### config.mk
export PLATFORM = ihp-sg13g2
export DESIGN_NAME = fib_sched
export DESIGN_NICKNAME = d
export VERILOG_FILES = /design/src/rtl/fib_sched_pkg.sv /design/src/rtl/fib_sched_rr_arbiter.sv /design/src/rtl/fib_sched.sv
export SDC_FILE = /design/constraint.sdc
export NUM_CORES = 1
export LEC_CHECK = 0
export BUFFER_PORTS_ARGS = -buffer_cell sg13g2_buf_2
export CAP_MARGIN = 20
export CORE_MARGIN = 35
export CORE_UTILIZATION = 37
export CTS_CLUSTER_SIZE = 6
export DETAILED_ROUTE_END_ITERATION = 12
export PLACE_DENSITY_LB_ADDON = 0.2
export SETUP_SLACK_MARGIN = 0.15
export SLEW_MARGIN = 20
export SYNTH_ARGS = -nofsm -noshare
export SYNTH_HDL_FRONTEND = slang
export SYNTH_SLANG_ARGS = --single-unit
### constraint.sdc
create_clock -name clk -period 1.7 [get_ports clk]
set_input_delay 0.17 -clock clk [delete_from_list [all_inputs] [get_ports clk]]
set_output_delay 0.17 -clock clk [all_outputs]
set_load 0.01 [all_outputs]
### src/rtl/fib_sched_pkg.sv
// Shared types and default widths for the fib scheduler and its arbiter.
package fib_sched_pkg;

    typedef enum logic [1:0] {
        IDLE  = 2'd0,
        START = 2'd1,
        WAIT  = 2'd2,
        RESP  = 2'd3
    } fib_sched_state_e;

    localparam int FIB_IDX_W = 5;
    localparam int FIB_RES_W = 20;

endpackage

### src/rtl/fib_sched_rr_arbiter.sv
// Combinational round-robin arbiter: lowest requester above last_grant wins,
// otherwise the lowest requester overall (wrap-around).
module rr_arbiter
    import fib_sched_pkg::*;
#(
    parameter  int N  = 4,
    localparam int IW = (N > 1) ? $clog2(N) : 1
) (
    input  logic [N-1:0]  req,
    input  logic [IW-1:0] last_grant,
    output logic [N-1:0]  grant,
    output logic [IW-1:0] grant_idx
);

    logic [N-1:0] upper;
    logic [N-1:0] masked;
    logic [N-1:0] pick;

    genvar gi;
    generate
        for (gi = 0; gi < N; gi++) begin : g_mask
            assign upper[gi] = (IW'(gi) > last_grant);
        end
    endgenerate

    assign masked = req & upper;
    assign pick   = (|masked) ? masked : req;
    // Isolate the lowest set bit of the chosen vector.
    assign grant  = pick & (~pick + N'(1));

    always_comb begin
        grant_idx = '0;
        for (int i = 0; i < N; i++) begin
            if (grant[i]) begin
                grant_idx = grant_idx | IW'(i);
            end
        end
    end

endmodule

### src/rtl/fib_sched.sv
// Shares one fib unit among N_REQ requesters: grant, start, wait for done
// (or timeout), then pulse a one-cycle response to the granted requester.
module fib_sched
    import fib_sched_pkg::*;
#(
    parameter int N_REQ   = 4,
    parameter int IDX_W   = FIB_IDX_W,
    parameter int RES_W   = FIB_RES_W,
    parameter int TIMEOUT = 64
) (
    input  logic                        clk,
    input  logic                        rst,
    input  logic [N_REQ-1:0]            req_valid,
    input  logic [N_REQ-1:0][IDX_W-1:0] req_idx,
    output logic [N_REQ-1:0]            req_ready,
    output logic [N_REQ-1:0]            rsp_valid,
    output logic [RES_W-1:0]            rsp_result,
    output logic                        rsp_err,
    output logic [IDX_W-1:0]            fib_i,
    output logic                        fib_start,
    input  logic                        fib_done,
    input  logic [RES_W-1:0]            fib_result,
    output logic                        busy
);

    localparam int GW = (N_REQ > 1) ? $clog2(N_REQ) : 1;
    localparam int CW = $clog2(TIMEOUT + 1);

    fib_sched_state_e state_reg;
    logic [GW-1:0]    last_grant_reg;
    logic [GW-1:0]    gnt_reg;
    logic [IDX_W-1:0] idx_reg;
    logic [CW-1:0]    cnt_reg;
    logic [RES_W-1:0] res_reg;
    logic             err_reg;

    logic [N_REQ-1:0] arb_grant;
    logic [GW-1:0]    arb_idx;

    rr_arbiter #(.N(N_REQ)) u_arb (
        .req        (req_valid),
        .last_grant (last_grant_reg),
        .grant      (arb_grant),
        .grant_idx  (arb_idx)
    );

    always_ff @(posedge clk) begin
        if (rst) begin
            state_reg      <= IDLE;
            last_grant_reg <= GW'(N_REQ - 1);
            gnt_reg        <= '0;
            idx_reg        <= '0;
            cnt_reg        <= '0;
            res_reg        <= '0;
            err_reg        <= 1'b0;
        end else begin
            case (state_reg)
                IDLE: begin
                    // The grant is always one of the valid requesters, so any
                    // valid bit means a handshake on this edge.
                    if (|req_valid) begin
                        idx_reg        <= req_idx[arb_idx];
                        gnt_reg        <= arb_idx;
                        last_grant_reg <= arb_idx;
                        state_reg      <= START;
                    end
                end
                START: begin
                    cnt_reg   <= '0;
                    state_reg <= WAIT;
                end
                WAIT: begin
                    cnt_reg <= cnt_reg + CW'(1);
                    // cnt_reg == 0 marks the first WAIT cycle, where done may be stale.
                    if (fib_done && (cnt_reg != '0)) begin
                        res_reg   <= fib_result;
                        err_reg   <= 1'b0;
                        state_reg <= RESP;
                    end else if (cnt_reg == CW'(TIMEOUT - 1)) begin
                        res_reg   <= '0;
                        err_reg   <= 1'b1;
                        state_reg <= RESP;
                    end
                end
                RESP: begin
                    state_reg <= IDLE;
                end
                default: state_reg <= IDLE;
            endcase
        end
    end

    assign req_ready  = (state_reg == IDLE) ? arb_grant : '0;
    assign rsp_result = (state_reg == RESP) ? res_reg : '0;
    assign rsp_err    = (state_reg == RESP) ? err_reg : 1'b0;
    assign fib_i      = idx_reg;
    assign fib_start  = (state_reg == START);
    assign busy       = (state_reg != IDLE);

    genvar gi;
    generate
        for (gi = 0; gi < N_REQ; gi++) begin : g_rsp
            assign rsp_valid[gi] = (state_reg == RESP) && (gnt_reg == GW'(gi));
        end
    endgenerate

endmodule

### ihp-sg13g2_excerpts/config.mk
# From ihp-sg13g2/config.mk (excerpt)
# A value set with ?= is a default, which the design's own settings replace.
export DONT_USE_CELLS += \
sg13g2_lgcp_1 \
sg13g2_sighold \
sg13g2_slgcp_1 \
sg13g2_dfrbp_2
export CORE_MARGIN ?= 17.5
export PLACE_DENSITY ?= 0.65
export MIN_ROUTING_LAYER    ?= Metal2
export MAX_ROUTING_LAYER    ?= Metal5
### ihp-sg13g2_excerpts/tech.lef
# From ihp-sg13g2/lef/sg13g2_tech.lef (excerpt)
LAYER Metal1
  TYPE ROUTING ;
  DIRECTION HORIZONTAL ;
  PITCH 0.42 ;
  WIDTH 0.16 ;
END Metal1
LAYER Metal2
  TYPE ROUTING ;
  DIRECTION VERTICAL ;
  PITCH 0.48 ;
  WIDTH 0.20 ;
END Metal2
LAYER Metal3
  TYPE ROUTING ;
  DIRECTION HORIZONTAL ;
  PITCH 0.42 ;
  WIDTH 0.20 ;
END Metal3
LAYER Metal4
  TYPE ROUTING ;
  DIRECTION VERTICAL ;
  PITCH 0.48 ;
  WIDTH 0.20 ;
END Metal4
LAYER Metal5
  TYPE ROUTING ;
  DIRECTION HORIZONTAL ;
  PITCH 0.42 ;
  WIDTH 0.20 ;
END Metal5
# From ihp-sg13g2/lef/sg13g2_stdcell.lef (excerpt)
SITE CoreSite
  CLASS CORE ;
  SIZE 0.48 BY 3.78 ;
END CoreSite
### ihp-sg13g2_excerpts/setRC.tcl
# From ihp-sg13g2/setRC.tcl (excerpt)
# Resistance in kohm and capacitance in pF, per um of wire. Final timing uses extracted values instead.
set_layer_rc -layer Metal2 -resistance 2.53519E-03 -capacitance 1.69121E-04
set_layer_rc -layer Metal3 -resistance 1.54329E-03 -capacitance 1.82832E-04
set_layer_rc -layer Metal4 -resistance 6.31424E-04 -capacitance 1.66454E-04
set_layer_rc -layer Metal5 -resistance 6.84051E-04 -capacitance 8.57431E-05
set_wire_rc -signal -resistance 2.07259E-03 -capacitance 1.73072E-04
set_wire_rc -clock -resistance 2.48603E-03 -capacitance 1.44812E-04
### ihp-sg13g2_excerpts/cells.lib
/* An excerpt, not the whole library; the values are those that the flow read. It holds, for a
   selection of cell families, the type with the most total area after synthesis. Some cells of the
   worst setup path after synthesis are included. Some of that path's arcs have their delay table,
   in full. Where several tables fit an arc's edges, the slowest sets its delay; tables that set no
   delay on this path are left out. Further tables are examples, with their first few index points
   only. Other cells, attributes and tables are omitted. */
/* ihp-sg13g2/lib/sg13g2_stdcell_typ_1p20V_25C.lib */
library (sg13g2_stdcell_typ_1p20V_25C) {
  delay_model : table_lookup;
  capacitive_load_unit (1,pf);
  leakage_power_unit : "1pW";
  time_unit : "1ns";
  voltage_unit : "1V";
  nom_temperature : 25;
  nom_voltage : 1.2;
  operating_conditions (sg13g2_stdcell_typ_1p20V_25C) {
    process : 1;
    temperature : 25;
    voltage : 1.2;
  }
  power_lut_template (POWER_7x7ds1) {
    variable_1 : input_transition_time;
    variable_2 : total_output_net_capacitance;
  }
  lu_table_template (TIMING_DELAY_7x7ds1) {
    variable_1 : input_net_transition;
    variable_2 : total_output_net_capacitance;
  }
  power_lut_template (passive_POWER_7x1ds1) {
    variable_1 : input_transition_time;
  }
  cell (sg13g2_a21oi_1) {
    area : 9.072;
    cell_leakage_power : 114.477;
    pin (Y) {
      direction : "output";
      function : "!((A1*A2)+B1)";
      timing () {
        related_pin : "A2";
        timing_sense : negative_unate;
        timing_type : combinational;
        cell_fall (TIMING_DELAY_7x7ds1) {
          index_1 ("0.0186, 0.0966, 0.174, 0.3294, 0.6408, 1.263, 2.5074");
          index_2 ("0.001, 0.0234, 0.039, 0.0648, 0.108, 0.18, 0.3");
          values ( \
            "0.0437264, 0.138243, 0.202253, 0.307777, 0.484323, 0.777835, 1.26719", \
            "0.0725252, 0.175583, 0.240124, 0.345771, 0.522307, 0.816419, 1.30523", \
            "0.0914559, 0.207923, 0.275062, 0.381905, 0.558629, 0.85247, 1.34211", \
            "0.117786, 0.261257, 0.336195, 0.449849, 0.629933, 0.924408, 1.41415", \
            "0.153592, 0.344823, 0.436272, 0.566693, 0.762833, 1.06775, 1.55973", \
            "0.200996, 0.46861, 0.587389, 0.752247, 0.983912, 1.32493, 1.84301", \
            "0.265774, 0.637842, 0.805929, 1.027, 1.32473, 1.73945, 2.33171" \
          );
        }
      }
      internal_power () {
        related_pin : "B1";
        rise_power (POWER_7x7ds1) {
          index_1 ("0.0186, 0.0966, 0.174");
          index_2 ("0.001, 0.0234, 0.039");
          values ( \
            "0.00220478, 0.00264468, 0.0026041", \
            "0.00214634, 0.00240001, 0.00244723", \
            "0.00229774, 0.00232475, 0.00238325" \
          );
        }
      }
    }
    pin (A1) {
      direction : "input";
      capacitance : 0.00301392;
    }
    pin (A2) {
      direction : "input";
      capacitance : 0.00304949;
    }
    pin (B1) {
      direction : "input";
      capacitance : 0.00287829;
    }
  }
  cell (sg13g2_dfrbpq_1) {
    area : 48.9888;
    cell_leakage_power : 510.516;
    pin (Q) {
      direction : "output";
      function : "IQ";
    }
    pin (CLK) {
      direction : "input";
      capacitance : 0.00276968;
      internal_power () {
        rise_power (passive_POWER_7x1ds1) {
          index_1 ("0.0186, 0.0966");
          values ( \
            "0.0110468, 0.0106605" \
          );
        }
      }
    }
    pin (D) {
      direction : "input";
      capacitance : 0.00141962;
    }
    pin (RESET_B) {
      direction : "input";
      capacitance : 0.00508666;
    }
    ff (IQ,IQN) {
      clear : "RESET_B'";
      clocked_on : "CLK";
      next_state : "D";
    }
  }
  cell (sg13g2_mux2_1) {
    area : 18.144;
    pin (X) {
      direction : "output";
      function : "(!S*A0)+(S*A1)";
      timing () {
        related_pin : "S";
        timing_sense : negative_unate;
        timing_type : combinational;
        when : "(A0 * !A1)";
        cell_fall (TIMING_DELAY_7x7ds1) {
          index_1 ("0.0186, 0.0966, 0.174, 0.3294, 0.6408, 1.263, 2.5074");
          index_2 ("0.001, 0.0234, 0.039, 0.0648, 0.108, 0.18, 0.3");
          values ( \
            "0.138607, 0.204684, 0.240811, 0.299048, 0.395457, 0.555442, 0.821987", \
            "0.171992, 0.237997, 0.274246, 0.332492, 0.428918, 0.58914, 0.855724", \
            "0.193266, 0.259153, 0.295551, 0.353757, 0.450214, 0.610351, 0.876965", \
            "0.223782, 0.289763, 0.326061, 0.384371, 0.480781, 0.640974, 0.90745", \
            "0.268417, 0.334422, 0.370815, 0.429111, 0.525507, 0.685743, 0.952196", \
            "0.330238, 0.396961, 0.433315, 0.491585, 0.588106, 0.748273, 1.01484", \
            "0.412935, 0.481315, 0.517845, 0.576458, 0.672935, 0.833431, 1.0999" \
          );
        }
      }
    }
    pin (A0) {
      direction : "input";
      capacitance : 0.00278055;
    }
    pin (A1) {
      direction : "input";
      capacitance : 0.00288461;
    }
    pin (S) {
      direction : "input";
      capacitance : 0.00505031;
    }
  }
  cell (sg13g2_nand2_1) {
    area : 7.2576;
    cell_leakage_power : 81.2456;
    pin (Y) {
      direction : "output";
      function : "!(A*B)";
    }
    pin (A) {
      direction : "input";
      capacitance : 0.00288593;
    }
    pin (B) {
      direction : "input";
      capacitance : 0.00297812;
    }
  }
}
; ---- Word level (Yosys, flattened, before mapping)
; Index checks and enable logic that the tools add are counted.
[totals]
regBits = 39
output_inout_bits = 36
word_cells = 59
[op_classes]
muxes = 18
n_eq_ne = 9
n_lt_le_gt_ge = 4
addsub = 2
n_bitwise = 3
n_reduce_logical = 16
[op_table]
columns = cell, n
row1 = 2-to-1 mux 20 bit, 3
row2 = one-hot mux 7 bit (2 select lines), 1
row3 = binary-select mux 5 bit (select 2 bit), 1
row4 = 2-to-1 mux 2 bit, 5
row5 = AND 4 bit, 2
row6 = "equality test 2 bit, second input constant", 4
row7 = 2-to-1 mux 4 bit, 2
row8 = one-hot mux 2 bit (4 select lines), 1
row9 = OR reduction 4 bit, 2
row10 = "adder 7 x 1 -> 7 bit, second input constant", 1
row11 = "equality test 7 x 6 -> 1 bit, second input constant", 1
row12 = nonzero test 7 bit, 1
row13 = AND reduction 2 bit, 3
row14 = nonzero test 2 bit, 3
row15 = logical AND 1 bit, 5
row16 = 2-to-1 mux 5 bit, 1
row17 = "adder 4 x 1 -> 4 bit, second input constant", 1
row18 = "equality test 2 x 1 -> 1 bit, second input constant", 2
row19 = "> comparator 2 bit, first input constant", 2
row20 = logical NOT 2 bit, 2
row21 = 2-to-1 mux 1 bit, 4
row22 = NOT 4 bit, 1
row23 = "less-than comparator 2 x 3 -> 1 bit, second input constant", 1
row24 = "inequality test 3 bit, second input constant", 1
row25 = other kinds (2), 2

; ---- Logic depth before layout (Yosys ltp)
[logic_depth]
ltp_word = 12
mapped_depth = 8
depth_no_buf = 6

; ---- Modules after synthesis
; Synthesis repeated with hierarchy kept, for this count alone.
[unflattened]
hier_cells = 275
hier_area_um2 = 4222.0
[modules_own_cells]
columns = module, n_inst, seq_area_each_um2, area_per_inst_um2, cells_each
row1 = fib_sched, 1, 1910.6, 3893.6, 240
row2 = rr_arbiter, 1, 0.0, 328.4, 35

; ---- Worst setup path before layout
; No wires, ideal clock.
[synth_timing]
path_kind = register to register
from = register last_grant_reg[1]
to = register idx_reg[4] (netlist: fib_i[4])
arrival_ns = 1.018
n_path_buf = 2
setup_slack_ns = 0.556
path_stages_with_launch = 9
cell_sequence = dfrbpq_1 > buf_4 > nand2_2 > nand2_1 > a221oi_1 > buf_8 > mux2_1 > a22oi_1 > a21oi_1
[synth_via]
elab_chain_len = 12
elab_cells_between_ends = 14
classes_between = add/sub: 1 / order compare: 3 / mux: 6 / bitwise: 3 / reduce/logical: 1
[synth_rtl]
columns = element, line_no
row1 = start: declaration, fib_sched.sv:30  ; logic [GW-1:0] last_grant_reg;
row2 = start signal: assignment, fib_sched.sv:50  ; last_grant_reg <= GW'(N_REQ - 1);
row3 = start signal: assignment, fib_sched.sv:64  ; last_grant_reg <= arb_idx;
row4 = > comparator 1 x 2 -> 1 bit or > comparator 2 bit (tied branches), fib_sched_rr_arbiter.sv:22  ; assign upper[gi] = (IW'(gi) > last_grant);
row5 = AND 4 bit (*), fib_sched_rr_arbiter.sv:26  ; assign masked = req & upper;
row6 = OR reduction 4 bit, fib_sched_rr_arbiter.sv:27  ; assign pick = (|masked) ? masked : req;
row7 = 2-to-1 mux 4 bit (*), fib_sched_rr_arbiter.sv:27
row8 = NOT 4 bit, fib_sched_rr_arbiter.sv:29  ; assign grant = pick & (~pick + N'(1));
row9 = adder 4 x 1 -> 4 bit, fib_sched_rr_arbiter.sv:29
row10 = AND 4 bit (*), fib_sched_rr_arbiter.sv:29
row11 = 2-to-1 mux 1 bit, fib_sched_rr_arbiter.sv:34  ; if (grant[i]) begin
row12 = 2-to-1 mux 2 bit, fib_sched_rr_arbiter.sv:34
row13 = 2-to-1 mux 2 bit (*), fib_sched_rr_arbiter.sv:34
row14 = binary-select mux 5 bit (select 2 bit) (*), fib_sched.sv:62  ; idx_reg <= req_idx[arb_idx];
row15 = 2-to-1 mux 5 bit (not written as such) (*), fib_sched.sv:62
row16 = end signal: assignment, fib_sched.sv:62
row17 = end: declaration, fib_sched.sv:32  ; logic [IDX_W-1:0] idx_reg;
; Every way passes the cells marked *; elsewhere a longest branch is shown, timed or not. The select of a mux whose other input is x is not followed.
; A chain may end at the register's enable or synchronous reset.

; ---- Worst setup path in the final report
[layout_timing]
from = register last_grant_reg[1]
to = register idx_reg[3] (netlist: fib_i[3])
; The elaborated chain is that of the path after synthesis.

; ---- Use of the excerpt's cells after synthesis
[synth_cells_by_type]
columns = lib_cell, n, area_um2
row1 = dfrbpq_1, 39, 1910.6
row2 = a21oi_1, 34, 308.4
row3 = nand2_1, 36, 261.3
row4 = mux2_1, 11, 199.6
row5 = other types (26), 162, 1545.7
row6 = all cells, 282, 4225.5

; ---- Worst setup path after synthesis, arc by arc
; No wires, ideal clock.
[synth_path_start]
path_kind = register to register
launch_clk_at_ns = 0.0000
[synth_path_arcs]
columns = lib_cell, arc, edge_in_out, input_transition_ns, output_load_pF, cell_delay_ns, out_arrival_ns
row1 = dfrbpq_1, CLK to Q, rise to fall, 0.0000, 0.0113, 0.1704, 0.1704
row2 = buf_4, A to X, fall to fall, 0.0439, 0.0332, 0.0970, 0.2675
row3 = nand2_2, A to Y, fall to rise, 0.0405, 0.0091, 0.0386, 0.3061
row4 = nand2_1, A to Y, rise to fall, 0.0325, 0.0029, 0.0426, 0.3487
row5 = a221oi_1, B1 to Y, fall to rise, 0.0320, 0.0138, 0.2150, 0.5637
row6 = buf_8, A to X, rise to rise, 0.2398, 0.0485, 0.1532, 0.7169
row7 = mux2_1, S to X, rise to fall, 0.0464, 0.0030, 0.1566, 0.8735
row8 = a22oi_1, A2 to Y, fall to rise, 0.0349, 0.0031, 0.0800, 0.9534
row9 = a21oi_1, A2 to Y, rise to fall, 0.0685, 0.0014, 0.0641, 1.0175
[synth_path_end]
arrival_ns = 1.0175
required_ns = 1.5740
setup_slack_ns = 0.5564

==> results.txt <==
diode count - 0
Worst-Margin Slew - 0.302 ns
worst hold-check path type - in -> reg
synthesis-to-layout area growth - 26.7%
Vias/cell - 5.25
Clock Path Buffers - 2
clk_skew - 0.00694 ns
# hold bufs at CTS - 0
pin count of the biggest net entering global routing - 9
min cycle time layout - 1.40 ns
Post-Route WL - 10700 um
total power - 2.03 mW
IO Pins - 83
Die X - 177 um
sequential cell area - 1910 um^2
die height - 177 um
Max Fclk - 0.715 GHz
Most common cell on crit path - buf_1
area post-placement - 5190 um^2
final worst slack - 0.302 ns
max reg flops - 20
tap cells - 0
Post-Synthesis Cells - 282
# rows - 27
Worst Path Arrival - 1.51 ns
max cap viols - 0
relative slew slack - 88.0%
CP max stage delay - 0.28 ns
max-fanout violation count - 0
unrepaired setup endpoints after global routing - no
final-report hold violation count - 0
GRT Resource Usage Total - 4.59%
Setup-failing EPs final - 0
drt first pass iters - 4
Critical Setup Path Class - reg -> reg
post-synth cell types - 30
clock-pin slew on the worst setup and hold paths - 0.04 ns
Clk Latency, worst-skew pair - 0.23 ns
drt wl/cell - 25.5 um
CTS buffer count - 9
final max-slew violation count - 0
DPL Wire Length - 8820 um
die area - 31300 um^2
area of the core - 10900 um^2
sequential power share - 65.1%
total number of vias - 2199
Synth Register Bits - 39
DRC violation count after routing - 0
Initial Util - 38.9%
crit path max-delay cell type - dfrbpq_1
P_sw - 398 uW
final instance area - 5350 um^2
CTS root buffer - buf_4
TritonCTS clock tree - done
setup_tns - 0 ns
routability cong. - 0.519
pre-CTS setup slack - 0.284 ns
H-Tree Depth - 3
status - complete, no violations
Layout Nets - 467
IO Port Bufs - 82
VDD IR-drop max - 4.08 mV
crit-path max FO - 8
initial antenna violation count - 0
first-pass GRT wire length - 15900 um
area of the multi-input gates - 2020 um^2
Int Power - 1.64 mW
clock sink total - 39
vias in the first global route - 2232
Logic pwr share - 15.0%
Fillers - 677
crit-path cells - nand2b_1, nand2_1, a221oi_1, buf_1, buf_1, mux2_1, nor2b_1, nor3_1
grt ovf - 0
Mapped Area - 4230 um^2
initial DRC count - 123
remaining antenna violation count - 0
Worst Path Required - 1.82 ns
share of layout cells above drive strength 1 - 24.8%
Worst setup SP type - register
crit path capture type - register
Leakage - 363 nW
Yosys warnings - 1
cell area power density - 380 nW/um^2
sw frac - 19.6%
part of the power in the clock network - 19.9%
register area share after synthesis - 45.2%
synthesized area per cell - 15.0 um^2
final worst-path cycle share - 82.2%
critical path, delay by kind of cell (launching register included):
family	cells	cell delay (ns)
AOI/OAI and AO/OA	1	0.12
and+or+nand+nor	4	0.30
buffers and inverters	2	0.41
DFF	1	0.28
muxes	1	0.19
synthesized netlist by cell type:
| master | count | area share, % |
|---|---|---|
| a21oi_1 | 34 | 7.3 |
| a221oi_1 | 3 | 1.0 |
| a22oi_1 | 5 | 1.3 |
| and2_1 | 25 | 5.4 |
| and3_1 | 1 | 0.30 |
| and4_1 | 1 | 0.34 |
| buf_1 | 11 | 1.9 |
| buf_2 | 2 | 0.43 |
| buf_4 | 3 | 1.0 |
| buf_8 | 4 | 2.2 |
| dfrbpq_1 | 39 | 45 |
| inv_1 | 11 | 1.4 |
| mux2_1 | 11 | 4.7 |
| mux2_2 | 1 | 0.47 |
| nand2_1 | 36 | 6.2 |
| nand2_2 | 1 | 0.26 |
| nand2b_1 | 12 | 2.6 |
| nand2b_2 | 1 | 0.34 |
| nand3_1 | 26 | 5.6 |
| nand3b_1 | 3 | 0.90 |
| nand4_1 | 3 | 0.77 |
| nor2_1 | 16 | 2.7 |
| nor2b_1 | 5 | 1.1 |
| nor2b_2 | 2 | 0.60 |
| nor3_1 | 5 | 1.1 |
| nor4_1 | 2 | 0.52 |
| nor4_2 | 1 | 0.52 |
| o21ai_1 | 16 | 3.4 |
| or2_1 | 1 | 0.21 |
| tiehi | 1 | 0.17 |
placed cells by master (no fill, tap or decap), types with 2 or more instances in the layout:
master and instances:
nor2_1 16, a21oi_1 34, inv_1 12, a221oi_1 3, nor3_1 5, o21ai_1 16, nand3_1 26, nor2b_2 2
buf_4 9, nor2b_1 5, a22oi_1 5, mux2_1 11, buf_1 22, nor4_1 2, nand2_1 36, nand4_1 3
tiehi 39, nand2b_1 12, dfrbpq_1 39, nand3b_1 3, and2_1 24, buf_2 87
metrics by stage:
| stage | hold WS, ns | cells | utilization [%] |
|---|---|---|---|
| final | 0.105 | 419 | 49.2 |
| after global routing | 0.0761 | 419 | 49.2 |
| after CTS | 0.0925 | 417 | 49.0 |
| after detailed placement | 0.286 | 407 | 47.8 |
| after global placement | 0.281 | 407 | 47.8 |
| after floorplan | 0.275 | 320 | - |
per-layer routing:
| metal | vias to the layer above | share of wire (%) | track usage [%] | wire [um] |
|---|---|---|---|---|
| Metal5 | - | 0 | 0 | 0 |
| Metal4 | 0 | 1.1 | 0 | 118 |
| Metal1 | 1221 | - | - | - |
| Metal3 | 19 | 43 | 7.05 | 4630 |
| Metal2 | 959 | 56 | 11.8 | 5940 |
layout make-up:
class,instances,share of cell area [%]
Timing Repair Buffer,109,17.7
Tie cell,39,5.29
Inverter,11,1.12
Clock inverter,1,0.102
Clock buffer,9,2.44
Multi-Input combinational cell,211,37.6
Sequential cell,39,35.7
power groups by stage:
stage | Clock, mW | Combinational [mW] | Sequential [mW]
final | 0.405 | 0.306 | 1.32
after global routing | 0.462 | 0.337 | 1.33
after CTS | 0.420 | 0.306 | 1.32
after detailed placement | 0 | 0.305 | 1.34
after global placement | 0 | 0.302 | 1.34
after floorplan | 0 | 0.203 | 1.33
timing repair:
item	CTS	global route
resized for setup	0	5
setup buffers	0	2
endpoints found under the setup margin	0	20
kinds of logic after synthesis:
group | synth area share, %
AOI/OAI and AO/OA | 13.0
and+or+nand+nor | 29.4
other | 0.172
buffers and inverters | 7.00
muxes | 5.20
DFF | 45.2
worst paths after layout:
path | from | endpoint | slack (ns) | cells past startpoint
setup / recovery | last_grant_reg[1] | fib_i[3] | 0.30 | 8
hold / removal | fib_result[12] | res_reg[12] | 0.11 | 3
setup reg to reg | last_grant_reg[1] | fib_i[3] | 0.30 | 8
hold reg to reg | fib_i[2] | fib_i[2] | 0.30 | 2
No activity file was read; power rests on OpenSTA's default activity.
